This run uses the ASAP7 PDK with modified .lib files. The gates' delay, capacitance and power values were changed, so the results differ from those of the original ASAP7. The other PDK files (.lef, .gds, wire RC) are unchanged.

$ cat src/rtl/decode_stage.sv
// Instruction-decode stage of the scalar/vector pipelined CPU.
// Splits the instruction word into its fields, holds the scalar and vector
// register files (asynchronous reads with write-through bypass from WB) and
// the lane mask register that Execute loads with vector compare results.
module decode_stage #(
  parameter int DATA_WIDTH        = 19,
  parameter int VECTOR_SIZE       = 6,
  parameter int SCALAR_REGNUM     = 8,
  parameter int VECTOR_REGNUM     = 8,
  parameter int ADDRESS_WIDTH     = 3,
  parameter int OPCODE_WIDTH      = 5,
  parameter int INSTRUCTION_WIDTH = 30
) (
  input  logic                              clock,
  input  logic                              reset,
  input  logic [INSTRUCTION_WIDTH-1:0]      instruction,
  input  logic                              writeEnableScalar,
  input  logic                              writeEnableVector,
  input  logic [ADDRESS_WIDTH-1:0]          writeAddress,
  input  logic [DATA_WIDTH-1:0]             writeScalarData,
  input  logic [VECTOR_SIZE*DATA_WIDTH-1:0] writeVectorData,
  input  logic                              weMaskVector,
  input  logic                              resetMaskVector,
  input  logic [VECTOR_SIZE-1:0]            maskVectorIn,
  output logic [OPCODE_WIDTH-1:0]           opcode,
  output logic [ADDRESS_WIDTH-1:0]          regDestinationAddress,
  output logic [ADDRESS_WIDTH-1:0]          reg1Address,
  output logic [ADDRESS_WIDTH-1:0]          reg2Address,
  output logic [DATA_WIDTH-1:0]             inmediate,
  output logic [DATA_WIDTH-1:0]             reg1ScalarContent,
  output logic [DATA_WIDTH-1:0]             reg2ScalarContent,
  output logic [VECTOR_SIZE*DATA_WIDTH-1:0] reg1VectorContent,
  output logic [VECTOR_SIZE*DATA_WIDTH-1:0] reg2VectorContent,
  output logic [VECTOR_SIZE-1:0]            maskVectorOut
);

  localparam int VEC_W  = VECTOR_SIZE * DATA_WIDTH;
  // Field layout, MSB first: opcode | rd | rs1 | rs2/immediate.
  localparam int RD_MSB = INSTRUCTION_WIDTH - OPCODE_WIDTH - 1;
  localparam int R1_MSB = RD_MSB - ADDRESS_WIDTH;
  localparam int R2_MSB = R1_MSB - ADDRESS_WIDTH;
  localparam int IMM_W  = R2_MSB + 1;

  logic [DATA_WIDTH-1:0] scalar_rf_q [SCALAR_REGNUM];
  logic [DATA_WIDTH-1:0] scalar_rf_d [SCALAR_REGNUM];
  logic [VEC_W-1:0]      vector_rf_q [VECTOR_REGNUM];
  logic [VEC_W-1:0]      vector_rf_d [VECTOR_REGNUM];
  logic [VECTOR_SIZE-1:0] mask_q;
  logic [VECTOR_SIZE-1:0] mask_d;

  logic [ADDRESS_WIDTH-1:0] rs1_addr;
  logic [ADDRESS_WIDTH-1:0] rs2_addr;

  // Field decode: pure wiring, zero latency, unaffected by reset.
  assign opcode                = instruction[INSTRUCTION_WIDTH-1 -: OPCODE_WIDTH];
  assign regDestinationAddress = instruction[RD_MSB -: ADDRESS_WIDTH];
  assign rs1_addr              = instruction[R1_MSB -: ADDRESS_WIDTH];
  assign rs2_addr              = instruction[R2_MSB -: ADDRESS_WIDTH];
  assign reg1Address           = rs1_addr;
  assign reg2Address           = rs2_addr;

  // The immediate overlaps rs2; the consumer picks whichever it needs.
  generate
    if (DATA_WIDTH > IMM_W) begin : g_imm_zext
      assign inmediate = {{(DATA_WIDTH-IMM_W){1'b0}}, instruction[IMM_W-1:0]};
    end else begin : g_imm_trunc
      assign inmediate = instruction[DATA_WIDTH-1:0];
    end
  endgenerate

  // Next state of the scalar register file: one write port from WB.
  always_comb begin
    scalar_rf_d = scalar_rf_q;
    if (writeEnableScalar) begin
      scalar_rf_d[writeAddress] = writeScalarData;
    end
  end

  // Next state of the vector register file, independent of the scalar file.
  always_comb begin
    vector_rf_d = vector_rf_q;
    if (writeEnableVector) begin
      vector_rf_d[writeAddress] = writeVectorData;
    end
  end

  // Mask next state: clearing to all ones wins over a load from Execute.
  always_comb begin
    mask_d = mask_q;
    if (resetMaskVector) begin
      mask_d = '1;
    end else if (weMaskVector) begin
      mask_d = maskVectorIn;
    end
  end

  // Scalar register file storage; reset clears every entry at once.
  always_ff @(posedge clock or posedge reset) begin
    if (reset) begin
      for (int i = 0; i < SCALAR_REGNUM; i++) begin
        scalar_rf_q[i] <= '0;
      end
    end else begin
      scalar_rf_q <= scalar_rf_d;
    end
  end

  // Vector register file storage; reset clears every entry at once.
  always_ff @(posedge clock or posedge reset) begin
    if (reset) begin
      for (int i = 0; i < VECTOR_REGNUM; i++) begin
        vector_rf_q[i] <= '0;
      end
    end else begin
      vector_rf_q <= vector_rf_d;
    end
  end

  // Lane mask register; all lanes enabled out of reset.
  always_ff @(posedge clock or posedge reset) begin
    if (reset) begin
      mask_q <= '1;
    end else begin
      mask_q <= mask_d;
    end
  end

  // Scalar reads with write-through bypass so Decode sees the value in WB.
  // The bypass is suppressed in reset because the write itself is blocked.
  always_comb begin
    reg1ScalarContent = scalar_rf_q[rs1_addr];
    reg2ScalarContent = scalar_rf_q[rs2_addr];
    if (reset) begin
      reg1ScalarContent = '0;
      reg2ScalarContent = '0;
    end else begin
      if (writeEnableScalar && (writeAddress == rs1_addr)) begin
        reg1ScalarContent = writeScalarData;
      end
      if (writeEnableScalar && (writeAddress == rs2_addr)) begin
        reg2ScalarContent = writeScalarData;
      end
    end
  end

  // Vector reads, bypassed the same way as the scalar ports.
  always_comb begin
    reg1VectorContent = vector_rf_q[rs1_addr];
    reg2VectorContent = vector_rf_q[rs2_addr];
    if (reset) begin
      reg1VectorContent = '0;
      reg2VectorContent = '0;
    end else begin
      if (writeEnableVector && (writeAddress == rs1_addr)) begin
        reg1VectorContent = writeVectorData;
      end
      if (writeEnableVector && (writeAddress == rs2_addr)) begin
        reg2VectorContent = writeVectorData;
      end
    end
  end

  // The mask is only ever seen as registered; Execute does the lane gating.
  assign maskVectorOut = mask_q;

endmodule

$ cat config.mk
export PLATFORM = asap7
export DESIGN_NAME = decode_stage
export DESIGN_NICKNAME = d
export VERILOG_FILES = /design/src/rtl/decode_stage.sv
export SDC_FILE = /design/constraint.sdc
export NUM_CORES = 2
export LEC_CHECK = 0
export BC_NLDM_LIB_FILES = /design/modified/asap7sc7p5t_AO_RVT_FF_nldm_211120.lib /design/modified/asap7sc7p5t_INVBUF_RVT_FF_nldm_220122.lib /design/modified/asap7sc7p5t_OA_RVT_FF_nldm_211120.lib /design/modified/asap7sc7p5t_SIMPLE_RVT_FF_nldm_211120.lib /design/modified/asap7sc7p5t_SEQ_RVT_FF_nldm_220123.lib
export CAP_MARGIN = 20
export CELL_PAD_IN_SITES_DETAIL_PLACEMENT = 0
export CELL_PAD_IN_SITES_GLOBAL_PLACEMENT = 1
export CORE_MARGIN = 2.5
export CORE_UTILIZATION = 35
export CORNER = BC
export CTS_CLUSTER_DIAMETER = 20
export DETAILED_ROUTE_END_ITERATION = 6
export DONT_BUFFER_PORTS = 1
export GPL_ROUTABILITY_DRIVEN = 0
export PLACE_DENSITY_LB_ADDON = 0.1
export SYNTH_ARGS = -nofsm -noshare
export SYNTH_HDL_FRONTEND = slang
export SYNTH_SLANG_ARGS = --single-unit
$ cat constraint.sdc
# times in ps, capacitances in fF
create_clock -name clock -period 2110 [get_ports clock]
set_clock_uncertainty 20 [all_clocks]
set_input_delay 105.5 -clock clock [delete_from_list [all_inputs] [get_ports clock]]
set_output_delay 105.5 -clock clock [all_outputs]
set_load 1 [all_outputs]
$ cat asap7_excerpts/config.mk
# From asap7/config.mk (excerpt)
# A value set with ?= is a default, which the design's own settings replace.
export DONT_USE_CELLS          = *x1p*_ASAP7* *xp*_ASAP7*
export DONT_USE_CELLS          += SDF* ICG*
export IO_PLACER_H             ?= M4
export IO_PLACER_V             ?= M5
export PLACE_DENSITY ?= 0.60
export MIN_ROUTING_LAYER       ?= M2
export MIN_CLK_ROUTING_LAYER   ?= M4
export MAX_ROUTING_LAYER       ?= M7
$ cat asap7_excerpts/tech.lef
# From asap7/lef/asap7_tech_1x_201209.lef (excerpt)
LAYER M1
  TYPE ROUTING ;
  DIRECTION VERTICAL ;
  PITCH 0.036 ;
  WIDTH 0.018 ;
END M1
LAYER M2
  TYPE ROUTING ;
  DIRECTION HORIZONTAL ;
  WIDTH 0.018 ;
  PITCH 0.045 0.036 ;
END M2
LAYER M3
  TYPE ROUTING ;
  DIRECTION VERTICAL ;
  PITCH 0.036 ;
  WIDTH 0.018 ;
END M3
LAYER M4
  TYPE ROUTING ;
  DIRECTION HORIZONTAL ;
  PITCH 0.048 ;
  WIDTH 0.024 ;
END M4
LAYER M5
  TYPE ROUTING ;
  DIRECTION VERTICAL ;
  PITCH 0.048 ;
  WIDTH 0.024 ;
END M5
LAYER M6
  TYPE ROUTING ;
  DIRECTION HORIZONTAL ;
  PITCH 0.064 ;
  WIDTH 0.032 ;
END M6
LAYER M7
  TYPE ROUTING ;
  DIRECTION VERTICAL ;
  PITCH 0.064 ;
  WIDTH 0.032 ;
  TYPE ROUTING ;
  DIRECTION VERTICAL ;
END M7
# From asap7/lef/asap7sc7p5t_28_R_1x_220121a.lef (excerpt)
SITE asap7sc7p5t
  CLASS CORE ;
  SIZE 0.054 BY 0.270 ;
END asap7sc7p5t
$ cat asap7_excerpts/setRC.tcl
# From asap7/setRC.tcl (excerpt)
# kohm/um and fF/um, for estimates until the routed wires are extracted.
set_layer_rc -layer M2 -resistance 4.62311E-02 -capacitance 1.84542E-01
set_layer_rc -layer M3 -resistance 3.63251E-02 -capacitance 1.53955E-01
set_layer_rc -layer M4 -resistance 2.03083E-02 -capacitance 1.89434E-01
set_layer_rc -layer M5 -resistance 1.93005E-02 -capacitance 1.71593E-01
set_layer_rc -layer M6 -resistance 1.18619E-02 -capacitance 1.76146E-01
set_layer_rc -layer M7 -resistance 1.25311E-02 -capacitance 1.47030E-01
set_wire_rc -signal -resistance 3.23151E-02 -capacitance 1.73323E-01
set_wire_rc -clock -resistance 5.13971E-02 -capacitance 1.44549E-01
$ cat asap7_excerpts/modified/cells.lib
/* Modified .lib (not the original ASAP7 values) */
/* Excerpt of the modified library that the flow read. It holds, for a selection of cell families,
   the type with the most total area after synthesis. It also covers part of the worst setup path
   after synthesis. Delay tables are given for some arcs of that path, cut to the rows and columns
   near its slews and loads. Where several tables fit an arc's edges, the slowest sets its delay;
   tables that set no delay on this path are left out. The other tables are samples, cut to their
   first index points. Units and nominal conditions, the same in each file, are given once.
   Everything else is left out. */
/* /design/modified/asap7sc7p5t_AO_RVT_FF_nldm_211120.lib (modified) */
library (asap7sc7p5t_AO_RVT_FF_nldm_211120) {
  delay_model : table_lookup;
  capacitive_load_unit (1,ff);
  leakage_power_unit : "1pW";
  time_unit : "1ps";
  voltage_unit : "1V";
  input_threshold_pct_fall : 50;
  input_threshold_pct_rise : 50;
  nom_voltage : 0.77;
  output_threshold_pct_fall : 50;
  output_threshold_pct_rise : 50;
  slew_lower_threshold_pct_fall : 10;
  slew_lower_threshold_pct_rise : 10;
  slew_upper_threshold_pct_fall : 90;
  slew_upper_threshold_pct_rise : 90;
  lu_table_template (delay_template_7x7_x1) {
    variable_1 : input_net_transition;
    variable_2 : total_output_net_capacitance;
  }
  cell (AO21x1_ASAP7_75t_R) {
    area : 0.08748;
    leakage_power () {
      value : 150.908;
    }
    pin (Y) {
      direction : output;
      function : "(A1 * A2) + (B)";
      max_capacitance : 46.08;
      timing () {
        related_pin : "A1";
        timing_sense : positive_unate;
        timing_type : combinational;
        cell_rise (delay_template_7x7_x1) {
          index_1 ("5, 10, 20");
          index_2 ("0.72, 1.44");
          values ( \
            "20.181, 23.904", \
            "21.618, 25.347", \
            "23.9971, 27.7944" \
          );
        }
      }
    }
    pin (A1) {
      direction : input;
      capacitance : 0.651008;
    }
    pin (A2) {
      direction : input;
      capacitance : 0.665882;
    }
    pin (B) {
      direction : input;
      capacitance : 0.666186;
    }
  }
}
/* /design/modified/asap7sc7p5t_INVBUF_RVT_FF_nldm_220122.lib (modified) */
library (asap7sc7p5t_INVBUF_RVT_FF_nldm_211120) {
  lu_table_template (delay_template_7x7_x1) {
    variable_1 : input_net_transition;
    variable_2 : total_output_net_capacitance;
  }
  cell (BUFx2_ASAP7_75t_R) {
    area : 0.0729;
    leakage_power () {
      value : 105.244;
    }
    pin (Y) {
      direction : output;
      function : "A";
      max_capacitance : 92.16;
      timing () {
        related_pin : "A";
        timing_sense : positive_unate;
        timing_type : combinational;
        cell_rise (delay_template_7x7_x1) {
          index_1 ("20, 40, 80");
          index_2 ("2.88, 5.76, 11.52, 23.04, 46.08, 92.16");
          values ( \
            "32.5923, 39.4689, 52.5015, 78.1408, 129.187, 231.185", \
            "38.9491, 45.8484, 59.0053, 84.6559, 135.694, 237.69", \
            "47.2105, 54.2711, 67.3305, 93.1372, 144.22, 246.217" \
          );
        }
      }
    }
    pin (A) {
      direction : input;
      capacitance : 0.565501;
    }
  }
  cell (INVx1_ASAP7_75t_R) {
    area : 0.04374;
    leakage_power () {
      value : 45.6627;
    }
    pin (Y) {
      direction : output;
      function : "!A";
      max_capacitance : 46.08;
      timing () {
        related_pin : "A";
        timing_sense : negative_unate;
        timing_type : combinational;
        cell_rise (delay_template_7x7_x1) {
          index_1 ("5, 10, 20");
          index_2 ("2.88, 5.76, 11.52");
          values ( \
            "13.5639, 22.9385, 41.6776", \
            "15.6094, 25.0329, 43.7342", \
            "19.9321, 29.3606, 48.0025" \
          );
        }
      }
    }
    pin (A) {
      direction : input;
      capacitance : 0.656367;
    }
  }
}
/* /design/modified/asap7sc7p5t_OA_RVT_FF_nldm_211120.lib (modified) */
library (asap7sc7p5t_OA_RVT_FF_nldm_211120) {
  lu_table_template (delay_template_7x7_x1) {
    variable_1 : input_net_transition;
    variable_2 : total_output_net_capacitance;
  }
  power_lut_template (power_template_7x7_x1) {
    variable_1 : input_transition_time;
    variable_2 : total_output_net_capacitance;
  }
  cell (OA211x2_ASAP7_75t_R) {
    area : 0.11664;
    leakage_power () {
      value : 188.976;
    }
    pin (Y) {
      direction : output;
      function : "(A1 * B * C) + (A2 * B * C)";
      max_capacitance : 92.16;
      internal_power () {
        related_pin : "C";
        when : "(!A1 * A2 * B)";
        rise_power (power_template_7x7_x1) {
          index_1 ("5, 10, 20");
          index_2 ("1.44, 2.88, 5.76");
          values ( \
            "0.353132, 0.362363, 0.376572", \
            "0.349857, 0.358776, 0.373107", \
            "0.345792, 0.353327, 0.357722" \
          );
        }
      }
    }
    pin (A1) {
      direction : input;
      capacitance : 0.432933;
    }
    pin (A2) {
      direction : input;
      capacitance : 0.456335;
    }
    pin (B) {
      direction : input;
      capacitance : 0.349614;
    }
    pin (C) {
      direction : input;
      capacitance : 0.357809;
    }
  }
  cell (OA21x2_ASAP7_75t_R) {
    area : 0.10206;
    pin (Y) {
      direction : output;
      function : "(A1 * B) + (A2 * B)";
      max_capacitance : 92.16;
      timing () {
        related_pin : "B";
        timing_sense : positive_unate;
        timing_type : combinational;
        when : "(A1 * !A2)";
        cell_rise (delay_template_7x7_x1) {
          index_1 ("80, 160, 320");
          index_2 ("1.44, 2.88");
          values ( \
            "44.2317, 48.815", \
            "53.4062, 58.2831", \
            "64.5277, 69.9455" \
          );
        }
      }
    }
    pin (A1) {
      direction : input;
      capacitance : 0.494686;
    }
    pin (A2) {
      direction : input;
      capacitance : 0.518792;
    }
    pin (B) {
      direction : input;
      capacitance : 0.509057;
    }
  }
}
/* /design/modified/asap7sc7p5t_SIMPLE_RVT_FF_nldm_211120.lib (modified) */
library (asap7sc7p5t_SIMPLE_RVT_FF_nldm_250407) {
  lu_table_template (delay_template_7x7) {
    variable_1 : input_net_transition;
    variable_2 : total_output_net_capacitance;
  }
  power_lut_template (power_template_7x7) {
    variable_1 : input_transition_time;
    variable_2 : total_output_net_capacitance;
  }
  cell (AND2x2_ASAP7_75t_R) {
    area : 0.08748;
    cell_leakage_power : 141.654;
    leakage_power () {
      value : 141.654;
    }
    pin (Y) {
      direction : output;
      function : "(A * B)";
      max_capacitance : 92.16;
      timing () {
        related_pin : "A";
        timing_sense : positive_unate;
        timing_type : combinational;
        cell_rise (delay_template_7x7) {
          index_1 ("5, 10");
          index_2 ("1.44, 2.88");
          values ( \
            "22.4295, 26.2701", \
            "23.9266, 27.7635" \
          );
        }
      }
    }
    pin (A) {
      direction : input;
      capacitance : 0.656011;
    }
    pin (B) {
      direction : input;
      capacitance : 0.669333;
    }
  }
  cell (NAND2x1_ASAP7_75t_R) {
    area : 0.08748;
    cell_leakage_power : 88.3576;
    leakage_power () {
      value : 88.3576;
    }
    pin (Y) {
      direction : output;
      function : "(!A) + (!B)";
      max_capacitance : 46.08;
      timing () {
        related_pin : "A";
        timing_sense : negative_unate;
        timing_type : combinational;
        cell_rise (delay_template_7x7) {
          index_1 ("5, 10");
          index_2 ("0.72, 1.44, 2.88");
          values ( \
            "9.07328, 11.4159, 15.9697", \
            "10.991, 13.3476, 17.9324" \
          );
        }
      }
      internal_power () {
        related_pin : "B";
        rise_power (power_template_7x7) {
          index_1 ("5, 10, 20");
          index_2 ("0.72, 1.44");
          values ( \
            "0.494675, 0.540839", \
            "0.451173, 0.491225", \
            "0.435793, 0.459754" \
          );
        }
      }
    }
    pin (A) {
      direction : input;
      capacitance : 0.852394;
    }
    pin (B) {
      direction : input;
      capacitance : 0.853634;
    }
  }
  cell (NOR2x1_ASAP7_75t_R) {
    area : 0.08748;
    cell_leakage_power : 56.4237;
    leakage_power () {
      value : 56.4237;
    }
    pin (Y) {
      direction : output;
      function : "(!A * !B)";
      max_capacitance : 46.08;
      timing () {
        related_pin : "A";
        timing_sense : negative_unate;
        timing_type : combinational;
        cell_rise (delay_template_7x7) {
          index_1 ("5, 10, 20");
          index_2 ("0.72, 1.44");
          values ( \
            "7.68816, 9.82867", \
            "9.06912, 11.278", \
            "10.8482, 13.4818" \
          );
        }
      }
    }
    pin (A) {
      direction : input;
      capacitance : 1.26375;
    }
    pin (B) {
      direction : input;
      capacitance : 1.28086;
    }
  }
  cell (OR5x1_ASAP7_75t_R) {
    area : 0.11664;
    cell_leakage_power : 67.762;
    leakage_power () {
      value : 67.762;
    }
    pin (Y) {
      direction : output;
      function : "(A) + (B) + (C) + (D) + (E)";
      max_capacitance : 46.08;
      timing () {
        related_pin : "A";
        timing_sense : positive_unate;
        timing_type : combinational;
        cell_rise (delay_template_7x7) {
          index_1 ("5, 10, 20");
          index_2 ("0.72, 1.44");
          values ( \
            "18.9602, 22.3477", \
            "21.3627, 24.7498", \
            "25.337, 28.7604" \
          );
        }
      }
    }
    pin (A) {
      direction : input;
      capacitance : 0.459545;
    }
    pin (B) {
      direction : input;
      capacitance : 0.423207;
    }
    pin (C) {
      direction : input;
      capacitance : 0.421584;
    }
    pin (D) {
      direction : input;
      capacitance : 0.421913;
    }
    pin (E) {
      direction : input;
      capacitance : 0.454936;
    }
  }
  cell (TIEHIx1_ASAP7_75t_R) {
    area : 0.04374;
    cell_leakage_power : 1.427;
    leakage_power () {
      value : 1.427;
    }
    pin (H) {
      direction : output;
      function : "1";
    }
  }
  cell (XNOR2x1_ASAP7_75t_R) {
    area : 0.17496;
    cell_leakage_power : 162.213;
    leakage_power () {
      value : 162.213;
    }
    pin (Y) {
      direction : output;
      function : "(A * B) + (!A * !B)";
      max_capacitance : 46.08;
      timing () {
        related_pin : "A";
        timing_sense : non_unate;
        timing_type : combinational;
        cell_rise (delay_template_7x7) {
          index_1 ("5, 10, 20");
          index_2 ("0.72, 1.44");
          values ( \
            "10.6753, 13.5278", \
            "12.9334, 15.7321", \
            "16.4989, 19.9685" \
          );
        }
      }
    }
    pin (A) {
      direction : input;
      capacitance : 1.71484;
    }
    pin (B) {
      direction : input;
      capacitance : 1.73322;
    }
  }
}
/* /design/modified/asap7sc7p5t_SEQ_RVT_FF_nldm_220123.lib (modified) */
library (asap7sc7p5t_SEQ_RVT_FF_nldm_220123) {
  lu_table_template (delay_template_7x7) {
    variable_1 : input_net_transition;
    variable_2 : total_output_net_capacitance;
  }
  power_lut_template (passive_power_template_7x1) {
    variable_1 : input_transition_time;
  }
  cell (DFFASRHQNx1_ASAP7_75t_R) {
    area : 0.37908;
    leakage_power () {
      value : 295.54;
    }
    pin (QN) {
      direction : output;
      function : "IQN";
      max_capacitance : 46.08;
      timing () {
        related_pin : "CLK";
        timing_sense : non_unate;
        timing_type : rising_edge;
        cell_rise (delay_template_7x7) {
          index_1 ("5, 10");
          index_2 ("0.72, 1.44");
          values ( \
            "42.8549, 46.9519", \
            "44.6124, 48.7212" \
          );
        }
      }
    }
    pin (CLK) {
      direction : input;
      capacitance : 0.407553;
      internal_power () {
        when : "(!D * !RESETN * !SETN * !QN)";
        rise_power (passive_power_template_7x1) {
          index_1 ("5, 10");
          values ( \
            "0.39471, 0.388999" \
          );
        }
      }
    }
    pin (D) {
      direction : input;
      capacitance : 0.504977;
    }
    pin (RESETN) {
      direction : input;
      capacitance : 0.650356;
    }
    pin (SETN) {
      direction : input;
      capacitance : 0.943213;
    }
    ff (IQN,IQNN) {
      clear : "!SETN";
      clocked_on : "CLK";
      next_state : "!D";
      preset : "!RESETN";
    }
  }
}
(results with the modified .lib)
# --- Use of the excerpt's cells after synthesis ---
synth_cell_usage:
  columns: ["lib_cell", "count", "area_um2"]
  rows:
  - ["DFFASRHQNx1", 1070, 405.616]
  - ["NAND2x1", 1550, 135.594]
  - ["OA211x2", 1029, 120.023]
  - ["OA21x2", 1123, 114.613]
  - ["BUFx2", 780, 56.862]
  - ["AO21x1", 648, 56.687]
  - ["INVx1", 546, 23.882]
  - ["AND2x2", 247, 21.608]
  - ["OR5x1", 132, 15.396]
  - ["NOR2x1", 9, 0.787]
  - ["XNOR2x1", 3, 0.525]
  - ["TIEHIx1", 1, 0.044]
  - ["types not in the excerpt (16)", 514, 56.337]
  - ["total", 7652, 1007.974]

# --- Cell delays on the worst setup path before layout ---
# Ideal clock, no wire load.
synth_path_start:
  path_type: "in2out"
  input_arrival_ps: 105.5
synth_path_arcs:
  columns: ["lib_cell", "arc", "edge_in_out", "in_slew_ps", "load_fF", "arc_delay_ps"]
  rows:
  - ["INVx1", "A to Y", "fall to rise", 0.0, 3.39, 13.2]
  - ["BUFx2", "A to Y", "rise to rise", 26.3, 3.94, 37.1]
  - ["BUFx2", "A to Y", "rise to rise", 25.5, 702.21, 1583.3]
  - ["OA21x2", "B to Y", "rise to rise", 3534.7, 1.00, 283.0]
synth_capture:
  arrival_ps: 2022.1
  required_ps: 1984.5
  slack_ps: -37.6

(results with the modified .lib)
==> run summary <==
Setup total negative slack on the finished layout was measured at 0 ps. Setup violations remaining at the end of the flow were counted as 0. A synthesized cell averages 0.1317 um^2. Summing the areas of all xor and xnor instances in the mapped netlist gives 0.09981% of the synthesized area. The tools report the total die area as 3441 um^2. The depth of the worst register-to-register path is 6. The data arrival at the endpoint of the critical path was 836 ps.

The final routed wirelength across all metal layers was 34.79 mm. The number of placement rows is 198. Global routing used 11.58% of the available tracks.

The detailed router placed 80.39k vias in this run. The gate family responsible for the most delay along the worst path was buffers and inverters. The critical path's most frequent cell is BUFx3.

The initial core utilization came out at 35.16%. The share of layout cells above drive strength 1 was 38.68%; the share of synthesized area occupied by flip-flops and latches was 40.24%. The number of hold-slack violations in the final timing report came out at 0.

The analysis attributes to cell leakage a power of 0.8537 uW. The area share of fa/ha/maj cells after synthesis works out to 0%. Counting the buffers created by CTS gives 61. Clock-pin slew was measured on the worst setup and hold paths at 24 ps. At the end of the flow, the number of nets in the layout was 8723. Counting every sink on the clock net gives 1070.

TritonCTS built the clock tree. Sorting the synthesized cells by area gives the leading types as DFFASRHQNx1 40%, NAND2x1 13%, OA211x2 12%. The run gives 2867 um^2 as the core footprint.

After layout, the worst path uses 45.58% of the clock period. The total stage count of the critical path is 8, and the cell count after synthesis is 7652. The area growth from synthesis to layout is 7.818%. The worst setup path is of the in -> out kind.

The tools report the count of cell types in the netlist as 28. In this run the worst setup path begins at instruction[16]. Power comes to 2993 uW. The most critical setup path has its endpoint at reg2VectorContent[50]. In the routed design, unresolved DRC markers number 0. The die outline height was 58.66 um. Setup repair after global routing left no endpoint under its margin. The wire length per cell was 3.787 um; the number of DRC markers in iteration 0 was 2013.

The number of buffers and inverters on the critical path is 5. After synthesis, the largest area contributor takes up 40.24% of total cell area. The synthesized design spends more area on one cell type than any other, namely DFFASRHQNx1. The HPWL after detailed placement was 18.76 mm; the via count of the first global-routing pass was 67.85k.

The clock root buffer was BUFx16f. The number of setup buffers added after CTS is 0. The worst stage delay on the critical path is 120 ps, and the clock network power share is 25.8%. The largest individual stage delay along the critical path comes from the cell BUFx3. The analysis attributes to net switching a power of 716.9 uW. Walking the worst path, the cells encountered are BUFx16f, BUFx3, BUFx3, BUFx3, BUFx3, OA211x2, OR5x1, OA211x2. The class of the tightest hold or removal check was in -> reg. The number of synthesis warnings was 1; the power per cell area was 2754 nW/um^2. The worst-path maximum fanout was 60; the minimum clock period was 961.7 ps. The synthesized design contains 1070 register bits.

For the post-synth design cell area, the log shows 1008 um^2. The flow ran to the end, and the final reports show no timing, DRC or antenna violations. The total overflow left after global routing is 0.

STA puts the critical path data required time at 1985 ps. By area, the combinational part of the netlist is dominated by compound AO/OA/AOI/OAI gates. The worst-case vdd ir drop is 0.001305 V. For the pin with the worst max-slew slack, the measured transition is 313.0 ps. The tools report the number of max-slew violations in the final report as 0. The critical path capture point type is an output port. The count of nets left with antenna violations once routing finished came out at 0.

Kind of start point of the critical path: a primary input. The endpoint identified for the worst register-to-register timing path is maskVectorOut[5]. The first global-routing pass estimated 48.14 mm of wire.

The clock latency at the later pin of the worst-skew pair is 143 ps. The leading cell type in the layout, fill and taps excluded is NAND2x1. The detailed-route vias per instance is 8.750. Number of levels the H-tree was split into: 2.

The simple-gate area share of the yosys netlist was 18.73%. For this run, the detailed router's first-pass iteration total came to 6. In the layout the commonest cells are 1541 x NAND2x1, 1123 x OA21x2, 1070 x DFFASRHQNx1, 1070 x TIEHIx1, 1029 x OA211x2. From left edge to right edge, the die measures 58.66 um.

Part of the total power dissipated in combinational logic: 34.7%. The sequential share of power is 39.5%, and the slack of the worst reg-to-reg path is 1891 ps. Net switching is 23.95% of the power. The run gives 2.198% as the worst slew slack as a fraction of its limit.

Input and output buffers added on the ports amount to 0. The run gives 117 as the maximum number of pins on one net before global-route repair. The logs give 3 for the maximum clock path buffer count and 483 for the number of top-level design ports.

Internal power comes to 2275 uW. The tool flagged a number of max-cap violations equal to 0. Derived from the worst setup path, the maximum achievable clock frequency is 1040 MHz. The synthesized netlist devotes 30.80% of its cell area to compound gates. The number of antenna diodes in the final layout is 0.

Worst reg2reg path startpoint: maskVectorOut[5].
[per-layer routing]
layer	track usage (%)	vias up	wire length, um
M1	-	26940	-
M2	28.47	48000	14140
M5	1.373	4	711
M7	0	-	0
M6	0.003558	0	0
M4	3.162	521	3360
M3	23.33	4922	16590
[repair_timing]
item	4_1_cts	5_1_grt
resized for setup	0	0
endpoints found under the hold margin	1107	0
hold buffers	648	0
[through the flow]
step | hold WS [ps] | setup slack (ps) | instance area, um^2 | utilization (%) | cells
detailed placement | 41.32 | 1204 | 1008 | 35.18 | 8429
CTS | 0.1067 | 1205 | 1086 | 37.90 | 9186
global placement | 41.70 | 1208 | 1008 | 35.17 | 8428
finish | 22.44 | 1148 | 1087 | 37.91 | 9187
floorplan | 40.15 | 554.1 | 1055 | - | 8721
global route | 7.837 | 1139 | 1087 | 37.91 | 9187
[synthesized netlist by cell type]
cell,number
TIEHIx1,1
OR5x1,132
BUFx12f,1
NOR2x2,1
AND2x2,247
BUFx6f,20
NAND2x1,1550
OAI22x1,114
OR4x1,120
INVx2,3
AND2x4,4
XNOR2x1,3
OA211x2,1029
BUFx4f,7
OR2x2,1
INVx3,1
OA21x2,1123
INVx1,546
AO33x2,17
NOR2x1,9
DFFASRHQNx1,1070
OR3x1,6
XNOR2x2,3
AO21x1,648
AND3x1,18
BUFx2,780
AND3x2,2
BUFx3,196
[flip-flops by register name, indices dropped and copies added, names as in the netlist]
| name | count |
|---|---|
| maskVectorOut | 6 |
| vector_rf_q | 912 |
| scalar_rf_q | 152 |
[worst min path at each step]
stage | start | end | slack, ps | cells after the start
floorplan | scalar_rf_q[133] | scalar_rf_q[133] | 40 | 2
global placement | scalar_rf_q[134] | scalar_rf_q[134] | 42 | 2
detailed placement | scalar_rf_q[134] | scalar_rf_q[134] | 41 | 2
CTS | writeAddress[1] | scalar_rf_q[119] | 0.1 | 3
global route | writeVectorData[92] | vector_rf_q[206] | 8 | 3
finish | writeVectorData[42] | vector_rf_q[42] | 22 | 3
[layout make-up]
cell class	instances	area (um^2)
Fill cell	14550	1780
Tie cell	1070	46.80
Timing Repair Buffer	765	60.51
Tap cell	596	17.38
Multi-Input combinational cell	5027	501.5
Sequential cell	1070	405.6
Clock buffer	79	28.74
Clock inverter	30	2.027
Inverter	550	24.25
[power groups by stage]
stage / Sequential [uW] / Clock, uW / Combinational [uW]
global placement: 1210 / 0 / 970
global route: 1190 / 806 / 1080
detailed placement: 1210 / 0 / 971
CTS: 1180 / 782 / 1030
finish: 1180 / 771 / 1040
floorplan: 1240 / 0 / 919
[cells by family (layout without fill, tap and decap cells)]
group	count (synthesis)	after routing
compound gates	2931	2931
simple gates	2090	2090
buf+inv	1554	1424
flops	1070	1070
xor+xnor	6	6
other cells	1	1070
[worst reg2reg max path: stages (launching register included)]
cell         delay, ps
DFFASRHQNx1         56
NOR2x1              14
BUFx2               28
OR3x1               30
BUFx2               24
BUFx2               22
BUFx2               22
Power figures use the tool's default switching activity.
